$ cat src/rtl/uart_tx_fifo.sv
// uart_tx_fifo: byte FIFO with a drain FSM that feeds a UART transmitter via a write strobe / busy handshake.
// Define UART_TX_FIFO_OVF_EN to build the sticky overflow flag; otherwise ovf_o is tied low.
module uart_tx_fifo #(
  parameter int ADDR_W = 4
) (
  input  logic              sys_clk_i,
  input  logic              sys_rst_i,
  input  logic              fifo_wr_i,
  input  logic [7:0]        fifo_dat_i,
  output logic              fifo_full_o,
  output logic              fifo_empty_o,
  output logic [ADDR_W:0]   fifo_level_o,
  input  logic              uart_busy_i,
  output logic              uart_wr_o,
  output logic [7:0]        uart_dat_o,
  input  logic              ovf_clr_i,
  output logic              ovf_o
);

  localparam int DEPTH = 1 << ADDR_W;
  localparam int LVL_W = ADDR_W + 1;

  typedef enum logic [1:0] {
    IDLE,
    ISSUE,
    WAIT_BUSY,
    WAIT_DONE
  } state_t;

  state_t             state_q;
  state_t             state_d;
  logic [7:0]         mem [DEPTH];
  logic [ADDR_W-1:0]  wr_ptr;
  logic [ADDR_W-1:0]  rd_ptr;
  logic [ADDR_W:0]    level_q;
  logic               full;
  logic               empty;
  logic               push;
  logic               pop;
  logic               wr_q;
  logic [7:0]         dat_q;

  // Flags come from the registered level, so a push into an empty FIFO shows up one cycle later.
  assign full  = (level_q == LVL_W'(DEPTH));
  assign empty = (level_q == '0);

  // A push while full is dropped even if a pop happens in the same cycle.
  assign push = fifo_wr_i & ~full;
  // A byte leaves the FIFO only once the transmitter has shown it took the strobe.
  assign pop  = (state_q == WAIT_BUSY) & uart_busy_i;

  // NOTE: the storage array has no reset; stale contents are unreachable because level/pointers are reset.
  always_ff @(posedge sys_clk_i) begin
    if (push) begin
      mem[wr_ptr] <= fifo_dat_i;
    end
  end

  // NOTE: sequential state uses non-blocking assignments so every flop samples pre-edge values.
  always_ff @(posedge sys_clk_i or posedge sys_rst_i) begin
    if (sys_rst_i) begin
      wr_ptr  <= '0;
      rd_ptr  <= '0;
      level_q <= '0;
    end else begin
      if (push) begin
        wr_ptr <= wr_ptr + 1'b1;
      end
      if (pop) begin
        rd_ptr <= rd_ptr + 1'b1;
      end
      case ({push, pop})
        2'b10:   level_q <= level_q + 1'b1;
        2'b01:   level_q <= level_q - 1'b1;
        default: level_q <= level_q;
      endcase
    end
  end

  // NOTE: next-state gets its default first so no path through the case can infer a latch.
  always_comb begin
    state_d = state_q;
    case (state_q)
      IDLE: begin
        if (!empty && !uart_busy_i) begin
          state_d = ISSUE;
        end
      end
      ISSUE: begin
        state_d = WAIT_BUSY;
      end
      WAIT_BUSY: begin
        // No busy one cycle after the strobe means it was missed: resend the same byte.
        state_d = uart_busy_i ? WAIT_DONE : ISSUE;
      end
      WAIT_DONE: begin
        if (!uart_busy_i) begin
          state_d = IDLE;
        end
      end
      default: begin
        state_d = IDLE;
      end
    endcase
  end

  always_ff @(posedge sys_clk_i or posedge sys_rst_i) begin
    if (sys_rst_i) begin
      state_q <= IDLE;
      wr_q    <= 1'b0;
      dat_q   <= 8'h00;
    end else begin
      state_q <= state_d;
      wr_q    <= (state_d == ISSUE);
      // Data is captured only when leaving IDLE, so retries present the identical byte.
      if (state_q == IDLE && state_d == ISSUE) begin
        dat_q <= mem[rd_ptr];
      end
    end
  end

`ifdef UART_TX_FIFO_OVF_EN
  logic ovf_q;

  // Set has priority over clear so a drop in the clearing cycle is not lost.
  always_ff @(posedge sys_clk_i or posedge sys_rst_i) begin
    if (sys_rst_i) begin
      ovf_q <= 1'b0;
    end else if (fifo_wr_i && full) begin
      ovf_q <= 1'b1;
    end else if (ovf_clr_i) begin
      ovf_q <= 1'b0;
    end
  end

  assign ovf_o = ovf_q;
`else
  logic unused_ovf_clr;

  assign unused_ovf_clr = ovf_clr_i;
  assign ovf_o          = 1'b0;
`endif

  assign fifo_full_o  = full;
  assign fifo_empty_o = empty;
  assign fifo_level_o = level_q;
  assign uart_wr_o    = wr_q;
  assign uart_dat_o   = dat_q;

endmodule

$ cat config.mk
export PLATFORM = asap7
export DESIGN_NAME = uart_tx_fifo
export DESIGN_NICKNAME = d
export VERILOG_FILES = /design/src/rtl/uart_tx_fifo.sv
export SDC_FILE = /design/constraint.sdc
export NUM_CORES = 1
export LEC_CHECK = 0
export BUFFER_PORTS_ARGS = -buffer_cell BUFx2_ASAP7_75t_R
export CAP_MARGIN = 20
export CORE_ASPECT_RATIO = 1.4
export CORE_MARGIN = 0.5
export CORE_UTILIZATION = 61
export CORNER = BC
export CTS_CLUSTER_DIAMETER = 40
export DETAILED_ROUTE_END_ITERATION = 10
export GPL_ROUTABILITY_DRIVEN = 1
export HOLD_SLACK_MARGIN = 3.0
export PLACE_DENSITY = 0.88
export SYNTH_ARGS = -nofsm -noshare
export SYNTH_HDL_FRONTEND = slang
export SYNTH_SLANG_ARGS = --single-unit
$ cat constraint.sdc
# times in ps, capacitances in fF
create_clock -name sys_clk_i -period 340 [get_ports sys_clk_i]
set_input_delay 17 -clock sys_clk_i [delete_from_list [all_inputs] [get_ports sys_clk_i]]
set_output_delay 17 -clock sys_clk_i [all_outputs]
set_load 2 [all_outputs]
Yosys cells after proc, flatten, opt, wreduce, memory -nomap -nowiden
Memories as Yosys holds them, arrays and structs flattened. A register that Yosys moved wholly into a read port is not among the register bits.
Cells that the tools add are included.
{ "classes": {"reduce_logical": 7, "n_eq_ne": 7, "mux": 7, "n_addsub": 4, "bitwise_logic": 3} }
{ "ops": {"columns": ["op", "count"], "rows": [
  ["5-bit one-hot mux with 2 select lines", 1],
  ["4-bit by 1-bit adder with 4-bit output, second input constant", 2],
  ["2-bit one-hot mux with 4 select lines", 1],
  ["2-bit by 1-bit == test with 1-bit output, second input constant", 3],
  ["2-bit == test, second input constant", 3],
  ["2-bit two-way mux", 3],
  ["5-bit by 1-bit adder with 5-bit output, second input constant", 1],
  ["5-bit == test, second input constant", 1],
  ["5-bit zero test", 1],
  ["5-bit by 1-bit subtractor with 5-bit output, second input constant", 1],
  ["1-bit bitwise AND", 2],
  ["1-bit logical AND", 2],
  ["1-bit zero test", 2],
  ["2-bit zero test", 1],
  ["1-bit two-way mux", 2],
  ["2-bit nonzero test", 1],
  ["1-bit inverter", 1]
]} }
{ "word_totals": {"output_inout_bits": 17, "mem_bits_rw": 128, "elab_cells": 34, "mem_count": 1, "input_bits": 13, "ff_bits": 16} }
{ "mem_list": {"columns": ["memory", "depth", "word_bits", "read_ports", "rd_clocked_by_memory_dff", "write_ports", "line", "rtl"], "rows": [
  ["mem", 16, 8, 1, 1, 1, "32", "logic [7:0] mem [DEPTH];"]
]} }

Depth between registers and ports, before layout
Gate-level depths: netlist (run 1).
{ "depth": {"word_depth": 7, "depth_mapped": 9, "depth_no_buf": 9} }

Worst setup path before layout (run 1)
No wires, ideal clock.
{ "synth_timing": {"path_kind": "reg2reg", "startpoint": "reg level_q[3], in the netlist fifo_level_o[3]", "endpoint": "reg level_q[3], in the netlist fifo_level_o[3]", "path_buffers": 0, "setup_ps": 14.7, "path_stages_with_launch": 10, "period_less_slack_ps": 242.9, "required_time_ps": 325.3, "setup_slack_ps": 97.1, "t_arrival_ps": 228.2, "cell_sequence": "DFFASRHQNx1 -> AND4x2 -> AO21x1 -> AND2x2 -> FAx1 -> INVx1 -> FAx1 -> AND3x1 -> AO21x1 -> XNOR2x2"} }
{ "synth_via": {"elab_chain_len": 5, "elab_cells_between_ends": 9, "cone_classes": "add/sub (2); eq/ne (3); mux (1); bitwise (2); reduce/logical (1)"} }
{ "synth_lines": {"columns": ["item", "line", "rtl"], "rows": [
  ["start: declaration", "35", "logic [ADDR_W:0] level_q;"],
  ["start signal: assignment", "73", "2'b10: level_q <= level_q + 1'b1;"],
  ["start signal: assignment", "74", "2'b01: level_q <= level_q - 1'b1;"],
  ["start signal: assignment", "75", "default: level_q <= level_q;"],
  ["5-bit == test", "44", "assign full = (level_q == LVL_W'(DEPTH));"],
  ["1-bit inverter", "48", "assign push = fifo_wr_i & ~full;"],
  ["1-bit bitwise AND", "48", null],
  ["2-bit by 1-bit == test with 1-bit output / 2-bit == test (equally long branches)", "72", "case ({push, pop})"],
  ["5-bit one-hot mux with 2 select lines / 2-bit nonzero test (equally long branches)", null, null]
]} }
Parallel ways exist; a longest one is shown, timed or not.
A chain may end at the register's enable or synchronous reset.

Worst setup path after layout (run 1)
Ends and elaborated chain as after synthesis.

==> results of run 1 <==
-- per-layer routing --
layer / vias up / GRT usage [%]
M1: 2641 / -
M2: 3765 / 26.6
M3: 456 / 29.5
M4: 39 / 2.06
M5: 0 / 2.66
M6: 0 / 0
M7: - / 0
-- power by group through the flow --
stage / Clock, µW / Combinational [µW] / Sequential [µW]
2_1_floorplan: 0 / 1590 / 1600
3_3_place_gp: 0 / 1620 / 1670
3_5_place_dp: 0 / 1650 / 1680
4_1_cts: 703 / 1670 / 1660
5_1_grt: 725 / 1750 / 1680
6_report: 704 / 1690 / 1660
-- worst max-delay path, cell delays in order (launching register included) --
cell	delay, ps
DFFASRHQNx1	55
AND4x2	25
AO21x1	25
AND2x2	26
FAx1	20
INVx1	16
FAx1	24
AND3x1	23
AO21x1	13
XNOR2x2	21
-- stage by stage --
stage	power [µW]	setup slack, ps	instance area (µm²)	cells	utilization, %
after floorplan	3190	97.1	106	791	-
after global placement	3290	85.5	105	872	62.0
after detailed placement	3330	80.3	105	872	62.0
after CTS	4040	78.9	113	932	66.6
after global routing	4160	69.6	113	934	66.8
final	4060	77.6	113	934	66.8
-- state kept, by name, summed over array words and instances (netlist names) --
| name | flops |
|---|---|
| fifo_level_o | 5 |
| uart_wr_o | 1 |
| wr_ptr | 4 |
| state_q | 2 |
| rd_ptr | 4 |
| mem | 128 |
| uart_dat_o | 8 |
-- cell families (layout without fill, tap and decap cells) --
logic type / count (synthesis) / after routing / synth area share [%]
AO/OA/AOI/OAI: 243 / 243 / 22.9
XOR/XNOR: 10 / 10 / 1.53
adder cells (fa/ha/maj): 2 / 2 / 0.390
buffers and inverters: 105 / 134 / 7.62
AND/OR/NAND/NOR: 254 / 254 / 23.2
flip-flops: 152 / 152 / 44.3
other: 2 / 25 / 0.0836
-- cells in the mapped netlist, drive strengths merged (10+ instances only) --
cell and n:
AO221 16, OA211 17, DFFASRHQN 24, AND5 10
NOR2 135, INV 43, NAND2 18, AND2 56
DFFHQN 128, AO21 189, BUF 62, AND3 12
OR3 11
-- cell type report --
cell class                      instances  area share [%]
Inverter                               43            1.70
Sequential cell                       152            41.0
Timing Repair Buffer                   61            4.09
Tie cell                               25           0.966
Clock buffer                           27            4.76
Multi-Input combinational cell        509            44.3
Tap cell                              114            2.94
Clock inverter                          3           0.219
-- layout by cell type, fill, tap and decap left out, types with 2 or more instances in the layout --
cell type,count
AND2x2,56
AND3x1,12
AND4x1,8
AND5x2,9
AO21x1,173
AO21x2,16
AO221x1,16
AOI22x1,8
BUFx10,16
BUFx12,6
BUFx2,59
BUFx3,2
BUFx4f,3
DFFASRHQNx1,24
DFFHQNx1,128
FAx1,2
INVx1,40
INVx2,3
INVx3,2
NAND2x1,18
NOR2x1,135
OA211x2,17
OA21x2,4
OAI22x1,8
OR2x2,2
OR3x1,11
TIEHIx1,24
XNOR2x2,9
-- final timing paths --
kind | endpoint | cells past startpoint
setup reg to reg | fifo_level_o[3] | 9
hold reg to reg | mem[14][3] | 2
min in group asynchronous | uart_wr_o | 4
hold / removal | mem[15][7] | 4
max in group asynchronous | uart_dat_o[5] | 4
setup / recovery | fifo_level_o[3] | 9
-- timing repair --
action / in CTS / in global routing
endpoints found under the hold margin: 156 / 1
hold buffers: 30 / 1
setup endpoints to repair: 0 / 0
==> results.json, run 1 <==
{
  "status": "finished clean",
  "cts_setup_buffers": 0,
  "synth_area_leaders": "DFFHQNx1 36%, AO21x1 14%, NOR2x1 11%",
  "drc_errors": 0,
  "ir_worst_vdd_uv": 13400,
  "start_util_pct": 61.7,
  "dp_hpwl_um": 1240,
  "grt_util_all_layers_pct": 12.6,
  "first_iter_violations": 169,
  "drt-pass1-iter-count": 4,
  "clkSlewWorstSetupHoldPaths_ps": 12,
  "antenna_left": 0,
  "crit_required_ps": 389,
  "clkSinkCount": 152,
  "p_comb_share_pct": 41.7,
  "finalCriticalPeriod_ps": 262,
  "drive_above_1_share_pct": 25.5,
  "m4_length_um": 198,
  "worstPathArrival_ps": 312,
  "hold_start": "fifo_dat_i[7]",
  "grt-ovfl-total": 0,
  "regArea_um2": 46.4,
  "vias": 6901,
  "tns_ps": 0,
  "syn_area_um2": 105,
  "area_growth_pct": 8.18,
  "hold_class": "input pin to register",
  "fin_skew_ps": 4.60,
  "rows": 57,
  "relSlewSlack_pct": 49.8,
  "powerDensity_nw_per_um2": 35900,
  "routed.top_layer": "M5",
  "max_slew.worst_pin.slew_ps": 161,
  "clock_path_buffers": 2,
  "worst_setup_path_start_kind": "register",
  "cts_tree": "done",
  "wl_m2_um": 632,
  "wl_per_cell_um": 2.15,
  "power.clock.fraction_pct": 17.3,
  "synth-seq-area-share_pct": 44.3,
  "vias_per_cell": 7.39,
  "worstSetupPathType": "register to register",
  "clk_latency_ps": 62,
  "cts-resized-gates": 0,
  "yosys.area.top_type_share_pct": 35.7,
  "critPathCaptureType": "register",
  "worstPathMaxFanout": 5,
  "synth_seq_cells": 152,
  "rrSetupSlack_ps": 78,
  "grt_pass1_wl_um": 3160,
  "p_int_uw": 2710,
  "timing.hold.ws_ps": 5.09,
  "yosysTopAreaCell": "DFFHQNx1",
  "yosys_warnings": 1,
  "avgSynthCellArea_um2": 0.136,
  "antenna_cells": 0,
  "timing.fmax_mhz": 3810,
  "p_seq_share_pct": 40.9,
  "setup_viol": 0,
  "p_switching_uw": 1350,
  "port_buffers": 27,
  "grt_max_degree": 83,
  "nFillCells": 751,
  "cap_violations": 0,
  "yosys_most_used_dff": "DFFHQNx1",
  "rsz0062_at_grt": "no",
  "gp_congestion": 0.560,
  "hold_violations": 0,
  "slew_violations": 0,
  "fp.dieW_um": 12.1,
  "cts-htree-levels": 4,
  "post-route-period-util_pct": 77.2,
  "synth.distinct_cells": 32,
  "root_buffer": "BUFx4",
  "leakagePower_uw": 0.0640,
  "startpoint": "fifo_level_o[3]",
  "fp.coreArea_um2": 170,
  "m3_length_um": 1140,
  "r2r-start": "fifo_level_o[3]",
  "grt_pass1_vias": 6386,
  "multi_input_area_um2": 50.2,
  "final_nets": 824,
  "drt-total-wl_um": 2010,
  "synthArstFlopShare_pct": 15.8,
  "cts_made_buffers": 17,
  "die_h_um": 16.5,
  "syn-instance-count": 768,
  "ios": 30,
  "sw_frac_of_total_pct": 33.3,
  "dieArea_um2": 199
}
Power figures use the tool's default switching activity.
==> inputs of run 2 (changes only) <==
--- a/config.mk
+++ b/config.mk
@@ -5,6 +5,7 @@
 export SDC_FILE = /design/constraint.sdc
 export NUM_CORES = 1
 export LEC_CHECK = 0
+export ABC_AREA = 1
 export BUFFER_PORTS_ARGS = -buffer_cell BUFx2_ASAP7_75t_R
 export CAP_MARGIN = 20
 export CORE_ASPECT_RATIO = 1.4
==> constraint.sdc (replaced) <==
# times in ps, capacitances in fF
create_clock -name sys_clk_i -period 250 [get_ports sys_clk_i]
set_input_delay 12.5 -clock sys_clk_i [delete_from_list [all_inputs] [get_ports sys_clk_i]]
set_output_delay 12.5 -clock sys_clk_i [all_outputs]
set_load 2 [all_outputs]
==> results.json, run 2 <==
{
  "grt_util_all_layers_pct": 12.5,
  "dp_hpwl_um": 1480,
  "grt_pass1_wl_um": 3610,
  "fin_cells": 1151,
  "ir_worst_vdd_uv": 16300,
  "crit_required_ps": 300,
  "m3_length_um": 1280,
  "avgSynthCellArea_um2": 0.131,
  "leakagePower_uw": 0.0721,
  "synth.most_common_cell": "INVx1",
  "rows": 62,
  "top_register": "mem",
  "grt_max_degree": 33,
  "wl_per_cell_um": 1.96,
  "clkSinkCount": 152,
  "worst_setup_path_start_kind": "register",
  "largest_reg_flops": 128,
  "tns_ps": 0,
  "powerDensity_nw_per_um2": 44300,
  "setup_viol": 0,
  "gp_congestion": 0.533,
  "antenna_cells": 0,
  "synth.distinct_cells": 36,
  "clk_latency_ps": 63,
  "routed.top_layer": "M5",
  "post-route-period-util_pct": 95.4,
  "cap_violations": 0,
  "fp.coreArea_um2": 201,
  "status": "finished clean",
  "vias": 7916,
  "antenna_left": 0,
  "rrSetupSlack_ps": 12,
  "worstPathMaxFanout": 3,
  "cts_tree": "done",
  "cp_slowest_cell": "DFFASRHQNx1",
  "ios": 30,
  "clkSlewWorstSetupHoldPaths_ps": 12,
  "grt_pass1_vias": 7388,
  "area_growth_pct": 8.76,
  "slowest_delay_ps": 49,
  "timing.fmax_mhz": 4190,
  "m4_length_um": 225,
  "die_h_um": 17.9,
  "worstPathArrival_ps": 288,
  "start_util_pct": 62.1,
  "relSlewSlack_pct": 51.5,
  "port_buffers": 27,
  "root_buffer": "BUFx4",
  "final_nets": 1029,
  "fp.dieW_um": 13.1,
  "synth_area_leaders": "DFFHQNx1 30%, AOI21x1 12%, NAND2x1 8.6%",
  "vias_per_cell": 6.88,
  "synth_common_cells": "144 x INVx1, 128 x DFFHQNx1, 126 x AOI21x1",
  "yosys_warnings": 1,
  "grt-ovfl-total": 0,
  "yosys.area.top_type_share_pct": 29.9,
  "finalCriticalPeriod_ps": 238,
  "crit_chain": "NAND2x2 -> NOR3x1 -> OAI21x1 -> INVx2 -> FAx1 -> INVx1 -> FAx1 -> AOI21x1 -> INVx1 -> AOI21x1 -> NOR2x1",
  "drc_errors": 0,
  "hold_class": "input pin to register",
  "dieArea_um2": 234,
  "utilization_pct": 67.6,
  "regArea_um2": 46.4,
  "syn-instance-count": 950,
  "nFillCells": 912,
  "final_cell_mix": "144 x INVx1, 128 x DFFHQNx1, 126 x AOI21x1, 122 x NAND2x1, 72 x NOR2x1",
  "dp.cells": 1090,
  "rsz0062_at_grt": "no",
  "multi_input_area_um2": 65.3,
  "hold_violations": 0,
  "drt-pass1-iter-count": 4,
  "slew_violations": 0,
  "drt-total-wl_um": 2260,
  "yosys_most_used_dff": "DFFHQNx1",
  "synthArstFlopShare_pct": 15.8,
  "synth-seq-area-share_pct": 37.2,
  "final_common_cell": "INVx1",
  "first_iter_violations": 105,
  "yosysTopAreaCell": "DFFHQNx1",
  "clock_path_buffers": 2,
  "synth_seq_cells": 152,
  "critPathCaptureType": "register",
  "cts_made_buffers": 17,
  "drive_above_1_share_pct": 22.7,
  "max_slew.worst_pin.slew_ps": 155,
  "wl_m2_um": 707,
  "syn_area_um2": 125,
  "fin_skew_ps": 3.69,
  "worstSetupPathType": "register to register",
  "cts-htree-levels": 4
}
[run 2: report_power, final]
part | switching (µW) | internal, µW
Clock | 358 | 513
Sequential | 310 | 1770
Combinational | 1900 | 1150
[run 2: layout make-up]
type,count,area share [%]
multi-input cells,579,48.1
flip-flops and latches,152,34.2
repair buffers,90,5.50
inverters,149,4.90
clock buffers,26,3.42
well taps,124,2.67
tie cells,25,0.807
clock inverters,6,0.323
[run 2: stage by stage]
step                      cell area (µm²)  hold slack [ps]  total power, µW  setup slack [ps]
after floorplan                       126             29.7             4800              2.13
after global placement                128             34.8             5080              14.5
after detailed placement              128             35.2             5120              10.8
after CTS                             135             3.19             5990              9.75
after global routing                  136             3.44             6190             0.606
final                                 136             6.40             6000              11.6
[run 2: cells by family after synthesis]
family	Yosys count	synth area share, %
simple gates	298	26.3
compound gates	269	24.5
buf+inv	217	10.3
flops	152	37.2
xor+xnor	10	1.30
fa+ha+maj	2	0.328
other cells	2	0.0702
[run 2: worst paths after layout]
path,start,to,cells past startpoint
max,fifo_level_o[2],fifo_level_o[3],11
min in group asynchronous,sys_rst_i,rd_ptr[0],4
max reg2reg,fifo_level_o[2],fifo_level_o[3],11
max in group asynchronous,sys_rst_i,uart_dat_o[6],4
min,fifo_dat_i[3],mem[5][3],3
min reg2reg,mem[15][1],mem[15][1],1
[run 2: routing by layer]
layer,GRT usage (%),up-vias
M1,-,3102
M2,26.8,4325
M3,28.0,435
M4,2.35,54
M5,3.03,0
M6,0,0
M7,0,-
[run 2: critical path: cells and delay by family, from the launching register on]
| family | cells | cell delay [ps] |
|---|---|---|
| flops | 1 | 49 |
| simple gates | 3 | 42 |
| buf+inv | 3 | 40 |
| compound gates | 3 | 40 |
| fa+ha+maj | 2 | 53 |
[run 2: what timing repair did]
| item | 4_1_cts | 5_1_grt |
|---|---|---|
| setup buffers | 0 | 3 |
| hold endpoints to repair | 160 | 3 |
| gates resized for setup | 0 | 0 |
| endpoints found under the setup margin | 0 | 1 |
| hold buffers | 24 | 2 |
==> inputs of run 3 (changes only) <==
==> constraint.sdc (replaced) <==
# times in ps, capacitances in fF
create_clock -name sys_clk_i -period 285 [get_ports sys_clk_i]
set_input_delay 14.25 -clock sys_clk_i [delete_from_list [all_inputs] [get_ports sys_clk_i]]
set_output_delay 14.25 -clock sys_clk_i [all_outputs]
set_load 2 [all_outputs]
==> results.json, run 3 (same netlist as run 2, synthesis figures left out) <==
{
  "status": "finished clean",
  "cts-resized-gates": 0,
  "rsz0062_at_grt": "no",
  "dp_hpwl_um": 1430,
  "die_h_um": 17.9,
  "clkSinkCount": 152,
  "crit_required_ps": 334,
  "drc_errors": 0,
  "drt-total-wl_um": 2170,
  "wl_per_cell_um": 1.93,
  "m4_length_um": 180,
  "max_slew.worst_pin.slew_ps": 158,
  "cap_violations": 0,
  "first_iter_violations": 100,
  "p_comb_share_pct": 49.1,
  "p_switching_uw": 2270,
  "slew_violations": 0,
  "leakagePower_uw": 0.0711,
  "rows": 62,
  "grt_max_degree": 49,
  "grt_util_all_layers_pct": 12.0,
  "dp.cells": 1075,
  "post-route-period-util_pct": 92.1,
  "drive_above_1_share_pct": 20.6,
  "relSlewSlack_pct": 50.6,
  "root_buffer": "BUFx4",
  "grt_pass1_wl_um": 3490,
  "worstSetupPathType": "register to register",
  "routed.top_layer": "M5",
  "p_seq_share_pct": 33.8,
  "worst_setup_path_start_kind": "register",
  "drt-pass1-iter-count": 4,
  "ios": 30,
  "grt-ovfl-total": 0,
  "cts_tree": "done",
  "grt_pass1_vias": 6988,
  "timing.hold.ws_ps": 1.50,
  "vias": 7700,
  "top_register": "mem",
  "fp.coreArea_um2": 201,
  "port_buffers": 27,
  "hold_violations": 0,
  "ir_worst_vdd_uv": 17000,
  "p_int_uw": 3090,
  "fp.dieW_um": 13.1,
  "area_growth_pct": 7.79,
  "fin_skew_ps": 3.36,
  "antenna_cells": 0,
  "cts-htree-levels": 4,
  "finalCriticalPeriod_ps": 262,
  "gp_congestion": 0.538,
  "utilization_pct": 67.0,
  "clkSlewWorstSetupHoldPaths_ps": 12,
  "power.clock.fraction_pct": 17.0,
  "setup_viol": 0,
  "clk_latency_ps": 62,
  "cts_made_buffers": 17,
  "dieArea_um2": 234,
  "worstPathArrival_ps": 311,
  "hold_class": "input pin to asynchronous set/reset pin",
  "vias_per_cell": 6.85,
  "clock_path_buffers": 2,
  "wl_m2_um": 760,
  "fin_cells": 1124,
  "worstPathMaxFanout": 4,
  "antenna_left": 0,
  "timing.fmax_mhz": 3810,
  "m3_length_um": 1190,
  "powerDensity_nw_per_um2": 39900,
  "tns_ps": 0,
  "critPathCaptureType": "register",
  "final_common_cell": "INVx1",
  "final_cell_mix": "144 x INVx1, 128 x DFFHQNx1, 126 x AOI21x1, 122 x NAND2x1, 72 x NOR2x1",
  "largest_reg_flops": 128,
  "start_util_pct": 62.1,
  "sw_frac_of_total_pct": 42.3,
  "final_nets": 1002
}
-- run 3: repair_timing --
item	4_1_cts	5_1_grt
setup endpoints to repair	0	0
endpoints found under the hold margin	159	5
hold buffers	13	4
setup buffers	0	0
-- run 3: area by class of cell --
cell class / count / area, µm²
clock buffers: 22 / 5.35
clock inverters: 10 / 0.875
fillers: 896 / 66.3
inverters: 149 / 6.63
multi-input cells: 579 / 65.3
flip-flops and latches: 152 / 46.4
well taps: 124 / 3.62
tie cells: 25 / 1.09
repair buffers: 63 / 5.10
-- run 3: final timing paths --
path,start,endpoint,slack [ps],cells after the start
max,fifo_level_o[0],fifo_level_o[3],23,11
min,sys_rst_i,fifo_level_o[0],1,3
max reg2reg,fifo_level_o[0],fifo_level_o[3],23,11
min reg2reg,mem[15][5],mem[15][5],35,1
max in group asynchronous,sys_rst_i,wr_ptr[1],252,3
min in group sys_clk_i,fifo_dat_i[5],mem[5][5],4,3
-- run 3: critical path, stage by stage, from the launching register on --
cell         delay [ps]
DFFASRHQNx1          54
NAND2x2              20
NOR3x1               16
OAI21x1              21
INVx1                20
FAx1                 20
INVx1                17
FAx1                 34
AOI21x1              16
INVx1                11
AOI21x1               8
NOR2x1                8
-- run 3: per-layer routing --
| metal | up-vias | track usage, % |
|---|---|---|
| M7 | - | 0 |
| M6 | 0 | 0 |
| M5 | 0 | 2.37 |
| M4 | 43 | 2.23 |
| M3 | 388 | 26.2 |
| M2 | 4222 | 27.2 |
| M1 | 3047 | - |
-- run 3: stage by stage --
step	power (µW)	setup slack (ps)	instance area, µm²
finish	5360	22.6	134
global route	5520	8.56	134
CTS	5360	22.2	134
detailed placement	4450	23.9	127
global placement	4420	28.7	127
floorplan	4210	32.0	126
-- run 3: power groups by stage --
stage	combinational (µW)	sequential (µW)	clock [µW]
6_report	2630	1810	912
5_1_grt	2750	1830	939
4_1_cts	2630	1810	914
3_5_place_dp	2610	1840	0
3_3_place_gp	2580	1830	0
2_1_floorplan	2400	1800	0
